==> config.mk <==
export PLATFORM = ihp-sg13g2
export DESIGN_NAME = coin_acceptor
export DESIGN_NICKNAME = d
export VERILOG_FILES = /design/src/rtl/coin_pkg.sv /design/src/rtl/coin_debounce.sv /design/src/rtl/coin_acceptor.sv
export SDC_FILE = /design/constraint.sdc
export NUM_CORES = 1
export LEC_CHECK = 0
export BUFFER_PORTS_ARGS = -buffer_cell sg13g2_buf_1
export CAP_MARGIN = 20
export CORE_UTILIZATION = 35
export CTS_BUF_LIST = sg13g2_buf_16
export CTS_CLUSTER_SIZE = 4
export DETAILED_ROUTE_END_ITERATION = 7
export SYNTH_ARGS = -nofsm -noshare
export SYNTH_HDL_FRONTEND = slang
export SYNTH_SLANG_ARGS = --single-unit
==> constraint.sdc <==
create_clock -name clk -period 1.02 [get_ports clk]
set_input_delay 0.051 -clock clk [delete_from_list [all_inputs] [get_ports clk]]
set_output_delay 0.051 -clock clk [all_outputs]
set_load 0.005 [all_outputs]
==> src/rtl/coin_pkg.sv <==
// Shared coin codes, measurement states and coin values for the coin-slot front end.
// The COIN_TOTAL_EN build also uses coin_value() to accumulate credit.
package coin_pkg;

   localparam logic [1:0] COIN_NONE = 2'b00;
   localparam logic [1:0] COIN_5    = 2'b01;
   localparam logic [1:0] COIN_10   = 2'b10;

   typedef logic [1:0] meas_state_t;
   localparam meas_state_t ST_IDLE    = 2'd0;
   localparam meas_state_t ST_MEASURE = 2'd1;
   localparam meas_state_t ST_JAM     = 2'd2;

   localparam logic [15:0] COIN_VAL_5  = 16'd5;
   localparam logic [15:0] COIN_VAL_10 = 16'd10;

   function automatic logic [15:0] coin_value(input logic [1:0] code);
      case (code)
         COIN_5:  return COIN_VAL_5;
         COIN_10: return COIN_VAL_10;
         default: return 16'd0;
      endcase
   endfunction

endpackage

==> src/rtl/coin_debounce.sv <==
// Synchroniser chain plus stability counter for the raw coin-slot sensor.
// The level flips only after DEBOUNCE_CYC consecutive disagreeing samples.
module coin_debounce #(
   parameter int SYNC_STAGES  = 2,
   parameter int DEBOUNCE_CYC = 4
) (
   input  logic clk,
   input  logic rst,
   input  logic i_raw,
   output logic o_level
);

   localparam int               CNT_W  = $clog2(DEBOUNCE_CYC + 1);
   localparam logic [CNT_W-1:0] L_LAST = CNT_W'(DEBOUNCE_CYC - 1);

   logic [SYNC_STAGES-1:0] r_sync;
   logic [CNT_W-1:0]       r_cnt;
   logic                   r_level;
   logic                   w_sync;

   assign w_sync  = r_sync[SYNC_STAGES-1];
   assign o_level = r_level;

   // NOTE: sequential state uses <= so every flop samples pre-edge values.
   always_ff @(posedge clk) begin
      if (rst) begin
         r_sync  <= '0;
         r_cnt   <= '0;
         r_level <= 1'b0;
      end else begin
         r_sync <= {r_sync[SYNC_STAGES-2:0], i_raw};
         // Counting on the last disagreeing sample keeps latency = SYNC_STAGES + DEBOUNCE_CYC.
         if (w_sync == r_level) begin
            r_cnt <= '0;
         end else if (r_cnt == L_LAST) begin
            r_level <= w_sync;
            r_cnt   <= '0;
         end else begin
            r_cnt <= r_cnt + CNT_W'(1);
         end
      end
   end

endmodule

==> src/rtl/coin_acceptor.sv <==
// Coin-slot front end: debounce, width measurement, classification and a one-entry output slot.
// Optional macro COIN_TOTAL_EN adds the saturating total_rs credit counter.
module coin_acceptor
   import coin_pkg::*;
#(
   parameter int SYNC_STAGES  = 2,
   parameter int DEBOUNCE_CYC = 4,
   parameter int W5_MIN       = 20,
   parameter int W5_MAX       = 40,
   parameter int W10_MIN      = 60,
   parameter int W10_MAX      = 90,
   parameter int TIMEOUT_CYC  = 200,
   parameter int WID_W        = 8
) (
   input  logic        clk,
   input  logic        rst,
   input  logic        coin_sense,
   input  logic        coin_ready,
   output logic        coin_valid,
   output logic [1:0]  coin_code,
   output logic        reject,
   output logic        jam
`ifdef COIN_TOTAL_EN
   ,
   output logic [15:0] total_rs
`endif
);

   localparam logic [WID_W-1:0] L_W5_MIN  = WID_W'(W5_MIN);
   localparam logic [WID_W-1:0] L_W5_MAX  = WID_W'(W5_MAX);
   localparam logic [WID_W-1:0] L_W10_MIN = WID_W'(W10_MIN);
   localparam logic [WID_W-1:0] L_W10_MAX = WID_W'(W10_MAX);
   localparam logic [WID_W-1:0] L_TIMEOUT = WID_W'(TIMEOUT_CYC);

   logic             w_deb;
   meas_state_t      r_state,  w_state_nxt;
   logic [WID_W-1:0] r_width,  w_width_nxt;
   logic [1:0]       w_class;
   logic             w_fall_meas;
   logic             w_fall_jam;
   logic             w_slot_free;
   logic             w_handshake;
   logic             w_load;
   logic             w_reject_evt;
   logic             r_valid;
   logic [1:0]       r_code;
   logic             r_reject;

   coin_debounce #(
      .SYNC_STAGES  (SYNC_STAGES),
      .DEBOUNCE_CYC (DEBOUNCE_CYC)
   ) u_debounce (
      .clk     (clk),
      .rst     (rst),
      .i_raw   (coin_sense),
      .o_level (w_deb)
   );

   // NOTE: every always_comb output gets a default first so no latch is inferred.
   always_comb begin
      w_class = COIN_NONE;
      if (r_width >= L_W5_MIN && r_width <= L_W5_MAX) begin
         w_class = COIN_5;
      end else if (r_width >= L_W10_MIN && r_width <= L_W10_MAX) begin
         w_class = COIN_10;
      end
   end

   // Classification happens in the debounced-fall cycle; the slot loads on the following edge.
   assign w_fall_meas  = (r_state == ST_MEASURE) && !w_deb;
   assign w_fall_jam   = (r_state == ST_JAM) && !w_deb;
   assign w_handshake  = r_valid && coin_ready;
   assign w_slot_free  = !r_valid || coin_ready;
   assign w_load       = w_fall_meas && (w_class != COIN_NONE) && w_slot_free;
   assign w_reject_evt = w_fall_jam || (w_fall_meas && !w_load);

   always_comb begin
      w_state_nxt = r_state;
      w_width_nxt = r_width;
      case (r_state)
         ST_IDLE: begin
            if (w_deb) begin
               w_width_nxt = WID_W'(1);
               w_state_nxt = ST_MEASURE;
            end
         end
         ST_MEASURE: begin
            if (!w_deb) begin
               w_state_nxt = ST_IDLE;
            end else begin
               w_width_nxt = r_width + WID_W'(1);
               if (w_width_nxt == L_TIMEOUT) begin
                  w_state_nxt = ST_JAM;
               end
            end
         end
         ST_JAM: begin
            if (!w_deb) begin
               w_state_nxt = ST_IDLE;
            end
         end
         default: w_state_nxt = ST_IDLE;
      endcase
   end

   // NOTE: reset is synchronous, sampled on clk like the rest of the vending datapath.
   always_ff @(posedge clk) begin
      if (rst) begin
         r_state  <= ST_IDLE;
         r_width  <= '0;
         r_valid  <= 1'b0;
         r_code   <= COIN_NONE;
         r_reject <= 1'b0;
      end else begin
         r_state  <= w_state_nxt;
         r_width  <= w_width_nxt;
         r_reject <= w_reject_evt;
         if (w_load) begin
            r_valid <= 1'b1;
            r_code  <= w_class;
         end else if (w_handshake) begin
            r_valid <= 1'b0;
            r_code  <= COIN_NONE;
         end
      end
   end

   assign coin_valid = r_valid;
   assign coin_code  = r_code;
   assign reject     = r_reject;
   assign jam        = (r_state == ST_JAM);

`ifdef COIN_TOTAL_EN
   logic [15:0] r_total;
   logic [16:0] w_sum;

   assign w_sum = {1'b0, r_total} + {1'b0, coin_value(r_code)};

   always_ff @(posedge clk) begin
      if (rst) begin
         r_total <= '0;
      end else if (w_handshake) begin
         r_total <= w_sum[16] ? 16'hFFFF : w_sum[15:0];
      end
   end

   assign total_rs = r_total;
`endif

endmodule

## Yosys cells after proc, flatten, opt, wreduce, memory -nomap -nowiden

Index checks and enable logic that the tools add are counted.

- Flip-flop bits (word level): 20
- Bits in latches: 0
- RAM bits: 0
- ROM bits: 0
- Bits of input ports: 4
- Output and inout port bits: 5
- Logic and storage cells: 59
- Memories: 0

- $add $sub $neg: 2
- Multiply operators: 0
- Div/mod/pow operators: 0
- Magnitude comparators: 4
- Equality and inequality tests: 9
- Shifts and indexed selects: 0
- Mux-type cells: 14
- Bitwise logic cells: 1
- Reductions and logical operators: 21

Operator list:

| kind | count |
|---|---|
| $mux W2 | 8 |
| $mux W8 | 2 |
| $pmux W8 S2 | 1 |
| $add A8 B1 Y8 const B | 1 |
| $eq A8 B8 Y1 const B | 1 |
| $ge A8 B5 Y1 const B | 1 |
| $ge A8 B6 Y1 const B | 1 |
| $le A8 B6 Y1 const B | 1 |
| $le A8 B7 Y1 const B | 1 |
| $logic_and A1 B1 Y1 | 8 |
| $pmux W2 S3 | 1 |
| $reduce_and A3 Y1 | 2 |
| $reduce_bool A2 Y1 | 3 |
| $ne A2 B1 Y1 const B | 2 |
| $add A3 B1 Y3 const B | 1 |
| $eq A3 B2 Y1 const B | 1 |
| $logic_not A1 Y1 | 3 |
| $ne A3 B3 Y1 const B | 1 |
| $reduce_or A3 Y1 | 1 |
| $eq A2 B1 Y1 const B | 1 |
| $eq A2 B2 Y1 const B | 1 |
| $logic_not A2 Y1 | 1 |
| $logic_or A1 B1 Y1 | 2 |
| $mux W1 | 2 |
| other kinds (4) | 4 |

## Depth between registers and ports, before layout

Gate-level depths: netlist of run 1.

- Depth in word-level cells: 10
- Gate-level depth with buffers: 6
- Mapped depth without buffers: 5

## By module

A second synthesis of run 1 with hierarchy kept.

- Cell total of the unflattened synthesis: 121
- Area, all modules: 1963.0 um2

By module, submodules not included:

| module | times used | cells an instance | area an instance (um2) | sequential area each (um2) |
|---|---|---|---|---|
| coin_acceptor | 1 | 101 | 1511.2 | 685.8 |
| coin_debounce | 1 | 20 | 451.8 | 293.9 |

## Worst setup path after synthesis of run 1

Ideal clock, no wire load.

- Path type: register -> register
- Start: register r_state[0]
- End: register r_valid (netlist: coin_valid)
- Library setup time: 0.116 ns
- Arrival time: 0.804 ns
- Data required time: 0.904 ns
- Path slack: 0.100 ns
- Cell stages (with the launch flop): 6
- Path buffers: 0
- Cell sequence: dfrbpq_1 -> nor2b_2 -> nand3_1 -> or4_1 -> nand3_1 -> and2_1

- Cells in the longest elaborated chain, start to end: 5
- Elaborated cells between the ends (all ways): 6
- Those cells by class: eq/ne (1); mux (1); reduce/logical (4)

Ends and longest elaborated chain:

| element | line | source |
|---|---|---|
| start, declared | coin_acceptor.sv:36 | `meas_state_t r_state, w_state_nxt;` |
| start signal, assigned | coin_acceptor.sv:115 | `r_state <= w_state_nxt;` |
| $eq A2 B1 Y1 (*) | coin_acceptor.sv:70 | `assign w_fall_meas = (r_state == ST_MEASURE) && !w_deb;` |
| $logic_and A1 B1 Y1 (*) | coin_acceptor.sv:70 |  |
| $logic_and A1 B1 Y1 (*) (2 in series) | coin_acceptor.sv:74 | `assign w_load = w_fall_meas && (w_class != COIN_NONE) && w_slot_free;` |
| $mux W1 or $reduce_bool A2 Y1 (tied branches) | -- |  |
| end signal, assigned | coin_acceptor.sv:111 | `r_valid <= 1'b0;` |
| end signal, assigned | coin_acceptor.sv:119 | `r_valid <= 1'b1;` |
| end signal, assigned | coin_acceptor.sv:122 | `r_valid <= 1'b0;` |
| end, declared | coin_acceptor.sv:45 | `logic r_valid;` |

Mark *: on every way between the ends. The rest lies on a longest branch, timed or not.
A chain may end at the register's enable or synchronous reset.

## Final worst setup path of run 1

- Start: register r_width[3]
- End: register r_code[0] (netlist: coin_code[0])

- Cells in the longest elaborated chain, start to end: 8
- Elaborated cells between the ends (all ways): 13
- Those cells by class: order compare (4); mux (3); reduce/logical (6)

Ends and longest elaborated chain:

| element | line | source |
|---|---|---|
| start, declared | coin_acceptor.sv:37 | `logic [WID_W-1:0] r_width, w_width_nxt;` |
| start signal, assigned | coin_acceptor.sv:116 | `r_width <= w_width_nxt;` |
| $ge A8 B6 Y1 or $le A8 B7 Y1 (tied branches) | coin_acceptor.sv:64 | `end else if (r_width >= L_W10_MIN && r_width <= L_W10_MAX) begin` |
| $logic_and A1 B1 Y1 | coin_acceptor.sv:64 |  |
| $mux W2 | coin_acceptor.sv:64 |  |
| $mux W2 (*) | coin_acceptor.sv:62 | `if (r_width >= L_W5_MIN && r_width <= L_W5_MAX) begin` |
| $reduce_bool A2 Y1 | coin_acceptor.sv:74 |  |
| $logic_and A1 B1 Y1 (2 in series) | coin_acceptor.sv:74 |  |
| $mux W2 or $reduce_bool A2 Y1 (tied branches) | -- |  |
| end signal, assigned | coin_acceptor.sv:120 | `r_code <= w_class;` |
| end, declared | coin_acceptor.sv:46 | `logic [1:0] r_code;` |

Marks and branches as above.

==> results of run 1 <==
==> cells in the mapped netlist (4+ instances only) <==
cell and n:
inv_1 4, xor2_1 4, o21ai_1 5, a21oi_1 9, nor2b_1 4, nor2_1 12
nand2_1 8, nand2b_1 5, xnor2_1 4, nor3_1 8, dfrbpq_1 20, nand3_1 11
==> cells by family after synthesis <==
kind of cell    synth area share
other cells              0.00402
mux                       0.0101
flops                      0.543
buf+inv                   0.0292
xor+xnor                  0.0644
simple gates               0.266
compound gates            0.0835
==> power breakdown <==
group	internal [mW]	switching [mW]
sequential	1.07	0.00146
clock	0.712	0.249
combinational	0.00706	0.0185
total	1.79	0.269
==> flip-flops by register name (all words and copies together), names as in the netlist <==
name                flops
coin_valid              1
coin_code               2
u_debounce.r_sync       2
r_width                 8
reject                  1
u_debounce.r_cnt        3
u_debounce.o_level      1
r_state                 2
==> final cells by class <==
type                    instances  area share
clock buffers                   5       0.100
inverters                       4     0.00961
multi-input cells              80       0.340
flip-flops and latches         20       0.435
tie cells                      20      0.0641
repair buffers                 16      0.0512
==> worst paths after layout <==
| path | slack (ps) | depth (start not counted) | to | start |
|---|---|---|---|---|
| max reg2reg | 80 | 5 | coin_code[0]$_SDFFE_PP0P_ | r_width[3]$_SDFFE_PP0P_ |
| min | 60 | 2 | u_debounce.r_sync[0]$_SDFF_PP0_ | coin_sense |
| max | 80 | 5 | coin_code[0]$_SDFFE_PP0P_ | r_width[3]$_SDFFE_PP0P_ |
| min reg2reg | 260 | 1 | u_debounce.r_sync[1]$_SDFF_PP0_ | u_debounce.r_sync[0]$_SDFF_PP0_ |
==> repair_timing <==
| item | CTS | global route |
|---|---|---|
| setup buffers | 0 | 2 |
| setup endpoints to repair | 0 | 7 |
| gates resized for setup | 0 | 5 |
==> metrics by stage <==
| step | worst slack (ps) | util | cell area, um^2 | std cells |
|---|---|---|---|---|
| after floorplan | 99.8 | - | 1940 | 126 |
| after global placement | 72.5 | 0.413 | 2010 | 138 |
| after detailed placement | 39.2 | 0.413 | 2010 | 138 |
| after CTS | 30.9 | 0.460 | 2240 | 143 |
| after global routing | 0.693 | 0.466 | 2270 | 145 |
| final | 77.8 | 0.466 | 2270 | 145 |
==> per-layer routing <==
layer | vias to the layer above | track usage
Metal3 | 24 | 0.0557
Metal4 | 0 | 0
Metal5 | - | 0
Metal2 | 333 | 0.114
Metal1 | 437 | -
==> worst register-to-register path, stage delays in order, from the launching register on <==
cell and delay, ps:
dfrbpq_1 250, nand2b_1 110, o21ai_1 60, or4_1 250
buf_1 90, a21oi_1 60
==> key figures, run 1 <==
Die
  • Core ar.: 0.00487 mm^2
  • Die ar.: 0.0114 mm^2
  • Ports: 9
  • Initial Util: 0.371
  • Die Ht: 107 um
  • Die Wd: 107 um
  • Row cnt: 18
  • Tapcell count: 0

Routing
  • Routed Antenna Nets: 0
  • 1st-iter DRT viols: 73
  • Routed len/inst: 18.9 um
  • Total Wirelength: 2740 um
  • Top sig layer: Metal4
  • Metal4 WL post-DR: 82 um
  • Wl on Metal2: 1570 um
  • Routed wl Metal3: 1090 um
  • Via density: 5.48
  • Via Count: 794
  • Residual DRC count: 0
  • Pre-Repair DR Iteration Count: 4

Clock network
  • Root buffer cell: buf_16
  • Clock tree from TritonCTS: built
  • CTS Buf Count: 5
  • Clk slew on worst S/H paths: 20 ps
  • Clk sinks: 20
  • Clk Latency, worst-skew pair: 130 ps
  • CTS max path bufs: 2
  • # hold bufs at CTS: 0
  • H-tree depth: 2

Critical path
  • Crit path kind: flop to flop
  • Crit-path max cell delay: 250 ps
  • WP buf/inv: 1
  • Arrival time worst endpoint: 950 ps
  • Req. time, crit path: 1020 ps
  • Critical path cell sequence: nand2b_1, o21ai_1, or4_1, buf_1, a21oi_1
  • Critical path fanouts, max: 8
  • Slowest CP cell: dfrbpq_1
  • Startpoint types: flop
  • Crit end category: flop
  • Top delay family on crit path: simple AND/OR/NAND/NOR gates

STA
  • Fin crit share: 0.924
  • Worst-margin pin slew: 224 ps
  • Worst slew margin: 0.911
  • Hold WS: 63.2 ps
  • Final min period: 942 ps
  • Final setup vio count: 0
  • Max-fanout violation count: 0
  • Unrepaired setup endpoints after global routing: false
  • Fmax: 1060 MHz
  • Final Max Tran Viols: 0
  • Fin Clk Skew: 0.777 ps
  • Setup_tns: 0 ps
  • Final Hold Viols: 0

GRT
  • Antenna violations before repair: 0
  • First-pass GRT wire length: 4640 um
  • Largest net degree at the start of global routing: 9
  • Congestion Overflow GR: 0
  • Total track usage: 0.0406
  • Vias in the first global route: 799

Pwr
  • P_leak: 174 nW
  • Power consumption: 2.06 mW
  • Worst-case vdd ir drop: 0.00235 V
  • PwrDens: 908 mW/mm^2

Synthesis
  • Flops & latches, synth: 20
  • Post-synth top flop: dfrbpq_1
  • Syn Inst Count: 107
  • Seq/Total Area, Yosys: 0.543
  • Synth top area share: 0.543
  • Synth area leader: dfrbpq_1
  • Synth cell types: 25
  • Top cells by area, synth: dfrbpq_1, nand3_1, nor2_1, a21oi_1, nor3_1
  • Yosys warning count: 1
  • Syn_area_per_cell: 16.9 um^2
  • Cell Area, Synth: 0.00180 mm^2

Place
  • IO buf count: 8
  • Final HPWL DP: 2060 um
  • GPL Wtd Cong: 0.450

Finish
  • Commonest non-fill, non-tap cells in the layout: tiehi, dfrbpq_1, buf_1
  • Fillers: 287
  • Register area: 985 um^2
  • Share of layout cells above drive strength 1: 0.0828
  • Diodes inserted: 0
  • Commonest non-fill, non-tap cell in the layout: tiehi
  • Multi-input logic area: 771 um^2
  • Layout area overhead: 25.7%
  • Nets: 151

Run status
  • Status: finished clean

Hold path
  • Worst Hold Class: input pin to flop

Flow run
  • # Max-Cap Violations: 0
(Power assumes the default switching activity.)
==> run 2, diff against run 1 <==
clock period = 0.8 ns   (was 1.02 ns; I/O delays follow)
==> key figures, run 2 (same netlist as run 1, synthesis figures left out) <==
STA
  • Max-fanout violation count: 0 (unchanged)
  • Final min period: 922 ps (-20.0 ps)
  • Setup_tns: -716 ps (-716 ps)
  • Final Max Tran Viols: 0 (unchanged)
  • Fin crit share: 1.15 (+0.229)
  • Final setup vio count: 13 (+13)
  • Setup WS post-layout: -122 ps (-200 ps)
  • Unrepaired setup endpoints after global routing: true
  • Hold WS: 54.9 ps (-8.26 ps)
  • Fmax: 1080 MHz (+2.2%)
  • Worst-margin pin slew: 144 ps (-80.3 ps)
  • Worst slew margin: 0.943 (+0.0320)
  • Fin Clk Skew: 1.94 ps (+1.16 ps)
  • Final Hold Viols: 0 (unchanged)

GRT
  • Largest net degree at the start of global routing: 8 (-1)
  • Congestion Overflow GR: 0 (unchanged)
  • Vias in the first global route: 885 (+11%)
  • Total track usage: 0.0415 (+0.000929)
  • First-pass GRT wire length: 4950 um (+6.7%)
  • Antenna violations before repair: 0 (unchanged)

Clock network
  • Clk sinks: 20 (unchanged)
  • Clk slew on worst S/H paths: 20 ps (about the same)
  • Root buffer cell: buf_16
  • Clock tree from TritonCTS: built
  • CTS max path bufs: 2 (unchanged)
  • CTS Buf Count: 5 (unchanged)
  • H-tree depth: 2 (unchanged)
  • # hold bufs at CTS: 0 (unchanged)
  • Clk Latency, worst-skew pair: 130 ps (about the same)

Routing
  • Routed len/inst: 17.3 um (-8.2%)
  • Total Wirelength: 3100 um (+13%)
  • Routed Antenna Nets: 0 (unchanged)
  • Residual DRC count: 0 (unchanged)
  • Via Count: 876 (+10%)
  • Via density: 4.89 (-11%)
  • Pre-Repair DR Iteration Count: 4 (unchanged)
  • 1st-iter DRT viols: 46 (-37%)

Finish
  • Most flops, register: r_width
  • Nets: 183 (+21%)
  • Layout area overhead: 46.4%
  • Commonest non-fill, non-tap cells in the layout: buf_1, tiehi, nand3_1, dfrbpq_1, dfrbpq_2
  • Max reg flops: 8 (unchanged)
  • Top Registers: r_width (8), u_debounce.r_cnt (3)
  • Share of layout cells above drive strength 1: 0.207 (+0.124)
  • Diodes inserted: 0 (unchanged)
  • Commonest non-fill, non-tap cell in the layout: buf_1
  • Core Util, Final: 0.543 (+0.0768)

Run status
  • Status: finished, violations left
  • Failing checks: negative setup slack

Hold path
  • Cell count of the worst hold path: 2 (unchanged)
  • Worst Hold Class: input pin to flop

Critical path
  • Slowest CP cell: dfrbpq_2
  • Top delay family on crit path: compound AO/OA/AOI/OAI gates
  • Critical path fanouts, max: 5 (-3)
  • WP buf/inv: 2 (+1)
  • Critical path cell sequence: nand3_1, buf_4, buf_1, o21ai_1, a21oi_1, a21oi_1, nor2_1
  • Req. time, crit path: 810 ps (-210 ps)
  • Crit end category: flop
  • Arrival time worst endpoint: 930 ps (-20 ps)
  • Crit path kind: flop to flop
  • Startpoint types: flop
  • Cell count along the critical path: 7 (+2)
  • R2R depth: 7 (+2)
  • Top cell by count, worst path: a21oi_1
  • Crit-path max cell delay: 200 ps (-50 ps)

Place
  • Final HPWL DP: 2190 um (+6.1%)
  • IO buf count: 8 (unchanged)
  • GPL Wtd Cong: 0.450 (about the same)
  • Dpl ws: -140 ps (-179 ps)

Pwr
  • NetSw: 0.347 mW (+29%)
  • Int Power: 2.29 mW (+28%)
  • Clock power share: 0.469 (+0.002)
  • Sw frac: 0.132 (+0.000933)
  • Worst-case vdd ir drop: 0.00853 V (+260%)
  • Power consumption: 2.64 mW (+28%)
  • Sequential power share: 0.518 (-0.002)
  • Comb pwr share: 0.013 (about the same)
  • P_leak: 154 nW (-12%)
  • PwrDens: 999 mW/mm^2 (+10%)

Die
  • Die ar.: 0.0114 mm^2 (unchanged)
  • Core ar.: 0.00487 mm^2 (unchanged)
  • Ports: 9 (unchanged)
  • Row cnt: 18 (unchanged)
  • Die Ht: 107 um (unchanged)
  • Initial Util: 0.371 (unchanged)
  • Tapcell count: 0 (unchanged)
  • Die Wd: 107 um (unchanged)

Flow run
  • # Max-Cap Violations: 0 (unchanged)
[run 2: final cells by class]
| type | count | area (um^2) |
|---|---|---|
| timing repair buffer | 48 | 412 |
| inverter | 4 | 21.8 |
| multi-input combinational | 80 | 827 |
| tie | 20 | 145 |
| fill | 276 | 2230 |
| clock inverter | 2 | 10.9 |
| clock buffer | 5 | 227 |
| sequential | 20 | 996 |
[run 2: path summary, 6_finish.rpt]
| check | startpoint | to | slack (ps) |
|---|---|---|---|
| setup / recovery | r_width[1]$_SDFFE_PP0P_ | r_width[6]$_SDFFE_PP0P_ | -120 |
| hold / removal | coin_sense | u_debounce.r_sync[0]$_SDFF_PP0_ | 50 |
| setup reg to reg | r_width[1]$_SDFFE_PP0P_ | r_width[6]$_SDFFE_PP0P_ | -120 |
| hold reg to reg | u_debounce.r_sync[0]$_SDFF_PP0_ | u_debounce.r_sync[1]$_SDFF_PP0_ | 250 |
[run 2: power groups by stage]
stage / Combinational, mW / Sequential (mW) / Clock [mW]
floorplan: 0.0216 / 1.37 / 0
global placement: 0.0325 / 1.37 / 0
global route: 0.0405 / 1.37 / 1.30
CTS: 0.0331 / 1.37 / 1.26
detailed placement: 0.0329 / 1.37 / 0
finish: 0.0347 / 1.37 / 1.24
[run 2: worst reg2reg max path: stages (launching register included)]
cell	delay, ps
dfrbpq_2	200
nand3_1	100
buf_4	110
buf_1	70
o21ai_1	90
a21oi_1	90
a21oi_1	90
nor2_1	50
[run 2: timing repair]
action | in CTS | in global routing
hold endpoints to repair | 0 | 0
setup buffers | 5 | 4
pin swaps | 15 | 13
setup endpoints to repair | 14 | 14
resized for setup | 17 | 7
[run 2: stage by stage]
stage	std cells	instance area, um^2
after floorplan	126	1950
after global placement	163	2220
after detailed placement	163	2220
after CTS	175	2560
after global routing	179	2640
final	179	2640
[run 2: metal layers]
layer,vias up,track usage,routed length [um]
Metal1,505,-,-
Metal2,357,0.112,1820
Metal3,14,0.0606,1220
Metal4,0,0,60
Metal5,-,0,0
==> run 3, diff against run 2 <==
CORE_AREA = 18 18 81 84   (was not set)
CORE_UTILIZATION = not set   (was 35)
DIE_AREA = 0 0 99 102   (was not set)
PLACE_DENSITY = 0.69   (was not set)
==> key figures, run 3 (same netlist as run 1, synthesis figures left out) <==
Critical path
  • Reg2reg end: r_width[6]$_SDFFE_PP0P_
  • R2R depth: 6 (-1)
  • Slowest CP cell: dfrbpq_2
  • WP buf/inv: 1 (-1)
  • Crit-path max cell delay: 210 ps (about the same)
  • Crit end category: flop
  • Crit path launch: r_width[3]$_SDFFE_PP0P_
  • Startpoint types: flop
  • Req. time, crit path: 810 ps (about the same)
  • R2R Path Start: r_width[3]$_SDFFE_PP0P_
  • Reg2reg setup slack: -110 ps (+20 ps)
  • Arrival time worst endpoint: 920 ps (about the same)
  • Top delay family on crit path: compound AO/OA/AOI/OAI gates
  • Critical path endpoint: r_width[6]$_SDFFE_PP0P_
  • Critical path cell sequence: buf_2, nand3_1, o21ai_1, a21oi_1, a21oi_1, nor2_1
  • Crit path kind: flop to flop
  • Top cell by count, worst path: a21oi_1
  • Critical path fanouts, max: 6 (+1)
  • Cell count along the critical path: 6 (-1)

Finish
  • Most flops, register: r_width
  • Register area: 998 um^2 (+0.18%)
  • Diodes inserted: 0 (unchanged)
  • Top Registers: r_width (8), u_debounce.r_cnt (3)
  • Layout area overhead: 49.5%
  • Fillers: 204 (-26%)
  • Non-Filler Instances: 183 (+2.2%)
  • Commonest non-fill, non-tap cells in the layout: buf_1, tiehi, nand3_1
  • Cell area after layout: 0.00270 mm^2 (+2.1%)
  • Max reg flops: 8 (unchanged)
  • Share of layout cells above drive strength 1: 0.246 (+0.0392)
  • Commonest non-fill, non-tap cell in the layout: buf_1
  • Nets: 186 (+1.6%)
  • Multi-input logic area: 844 um^2 (+2.0%)

Routing
  • Pre-Repair DR Iteration Count: 4 (unchanged)
  • Via density: 5.12 (+4.6%)
  • Residual DRC count: 0 (unchanged)
  • Routed Antenna Nets: 0 (unchanged)
  • Total Wirelength: 3420 um (+10%)
  • 1st-iter DRT viols: 33 (-28%)
  • Routed len/inst: 18.7 um (+8.0%)
  • Via Count: 937 (+7.0%)

GRT
  • Largest net degree at the start of global routing: 8 (unchanged)
  • Congestion Overflow GR: 0 (unchanged)
  • Antenna violations before repair: 0 (unchanged)
  • First-pass GRT wire length: 5300 um (+7.1%)
  • Total track usage: 0.0480 (+0.00646)
  • Vias in the first global route: 924 (+4.4%)

Clock network
  • CTS Buf Count: 5 (unchanged)
  • CTS max path bufs: 2 (unchanged)
  • Clock tree from TritonCTS: built
  • H-tree depth: 2 (unchanged)
  • # hold bufs at CTS: 0 (unchanged)
  • Root buffer cell: buf_16
  • Clk Latency, worst-skew pair: 130 ps (about the same)
  • Clk slew on worst S/H paths: 20 ps (about the same)
  • Clk sinks: 20 (unchanged)

Place
  • Final HPWL DP: 2320 um (+6.2%)
  • Placed Cells: 168 (+3.1%)
  • Placed cell area: 0.00225 mm^2 (+1.6%)
  • IO buf count: 8 (unchanged)
  • GPL Wtd Cong: 0.451 (+0.36%)

Pwr
  • Worst-case vdd ir drop: 0.00913 V (+7.0%)
  • PwrDens: 982 mW/mm^2 (-1.7%)
  • Power consumption: 2.65 mW (+0.35%)
  • P_leak: 98.1 nW (-36%)

Die
  • Initial Util: 0.450 (+0.0792)
  • Core ar.: 0.00401 mm^2 (-18%)
  • Die ar.: 0.0101 mm^2 (-11%)
  • Die Wd: 99 um (-7.3%)
  • Ports: 9 (unchanged)
  • Tapcell count: 0 (unchanged)
  • Die Ht: 102 um (-4.5%)
  • Row cnt: 17 (-1)

Run status
  • Status: finished, violations left
  • Failing checks: negative setup slack

STA
  • Fin crit share: 1.13 (-0.0193)
  • Max-fanout violation count: 0 (unchanged)
  • Fmax: 1100 MHz (+1.7%)
  • Fin Clk Skew: 2.62 ps (+0.681 ps)
  • Final Max Tran Viols: 0 (unchanged)
  • Final Hold Viols: 0 (unchanged)
  • Final setup vio count: 13 (unchanged)
  • Unrepaired setup endpoints after global routing: true
  • Worst-margin pin slew: 146 ps (+2.32 ps)
  • Setup WS post-layout: -107 ps (+15.4 ps)
  • Hold WS: 53.6 ps (-1.25 ps)
  • Worst slew margin: 0.942 (about the same)
  • Final min period: 907 ps (-15.4 ps)

Hold path
  • Worst Hold Class: input pin to flop

Flow run
  • # Max-Cap Violations: 0 (unchanged)
-- run 3: cell types whose count changed in the layout (fill, tap and decap cells not counted), sizes merged --
cell,delta
buf,+3
inv,+1
-- run 3: worst min path at each step --
stage	startpoint	endpoint	slack [ps]	cells past startpoint
2_1_floorplan	rst	u_debounce.r_cnt[1]$_SDFF_PP0_	100	1
3_3_place_gp	coin_sense	u_debounce.r_sync[0]$_SDFF_PP0_	190	2
3_5_place_dp	coin_sense	u_debounce.r_sync[0]$_SDFF_PP0_	190	2
4_1_cts	coin_sense	u_debounce.r_sync[0]$_SDFF_PP0_	50	2
5_1_grt	coin_sense	u_debounce.r_sync[0]$_SDFF_PP0_	60	2
6_report	coin_sense	u_debounce.r_sync[0]$_SDFF_PP0_	50	2
-- run 3: stage by stage --
step | TNS, ps | utilization | setup WS [ps]
floorplan | -275 | - | -54.5
global placement | -575 | 0.562 | -77.4
detailed placement | -959 | 0.562 | -127
CTS | -619 | 0.646 | -71.3
global route | -1530 | 0.672 | -149
finish | -706 | 0.672 | -107
-- run 3: timing repair --
item	CTS	global route
gates resized for setup	17	16
setup buffers	6	1
pin swaps	16	13
setup endpoints to repair	14	14
-- run 3: power breakdown --
| part | total (mW) | switching (mW) | internal (mW) |
|---|---|---|---|
| sequential | 1.37 | 0.00176 | 1.37 |
| clock | 1.24 | 0.324 | 0.920 |
| combinational | 0.0376 | 0.0262 | 0.0114 |
-- run 3: cell type report --
type                       count  share of cell area
tie                           20              0.0538
multi-input combinational     80               0.313
clock inverter                 3             0.00606
timing repair buffer          51               0.165
sequential                    20               0.370
clock buffer                   5              0.0841
inverter                       4             0.00808
-- run 3: layer usage --
metal / part of all wire / vias up / wire length (um) / track usage
Metal1: - / 506 / - / -
Metal2: 0.62 / 405 / 2120 / 0.140
Metal3: 0.34 / 26 / 1180 / 0.0606
Metal4: 0.036 / 0 / 124 / 0
Metal5: 0 / - / 0 / 0
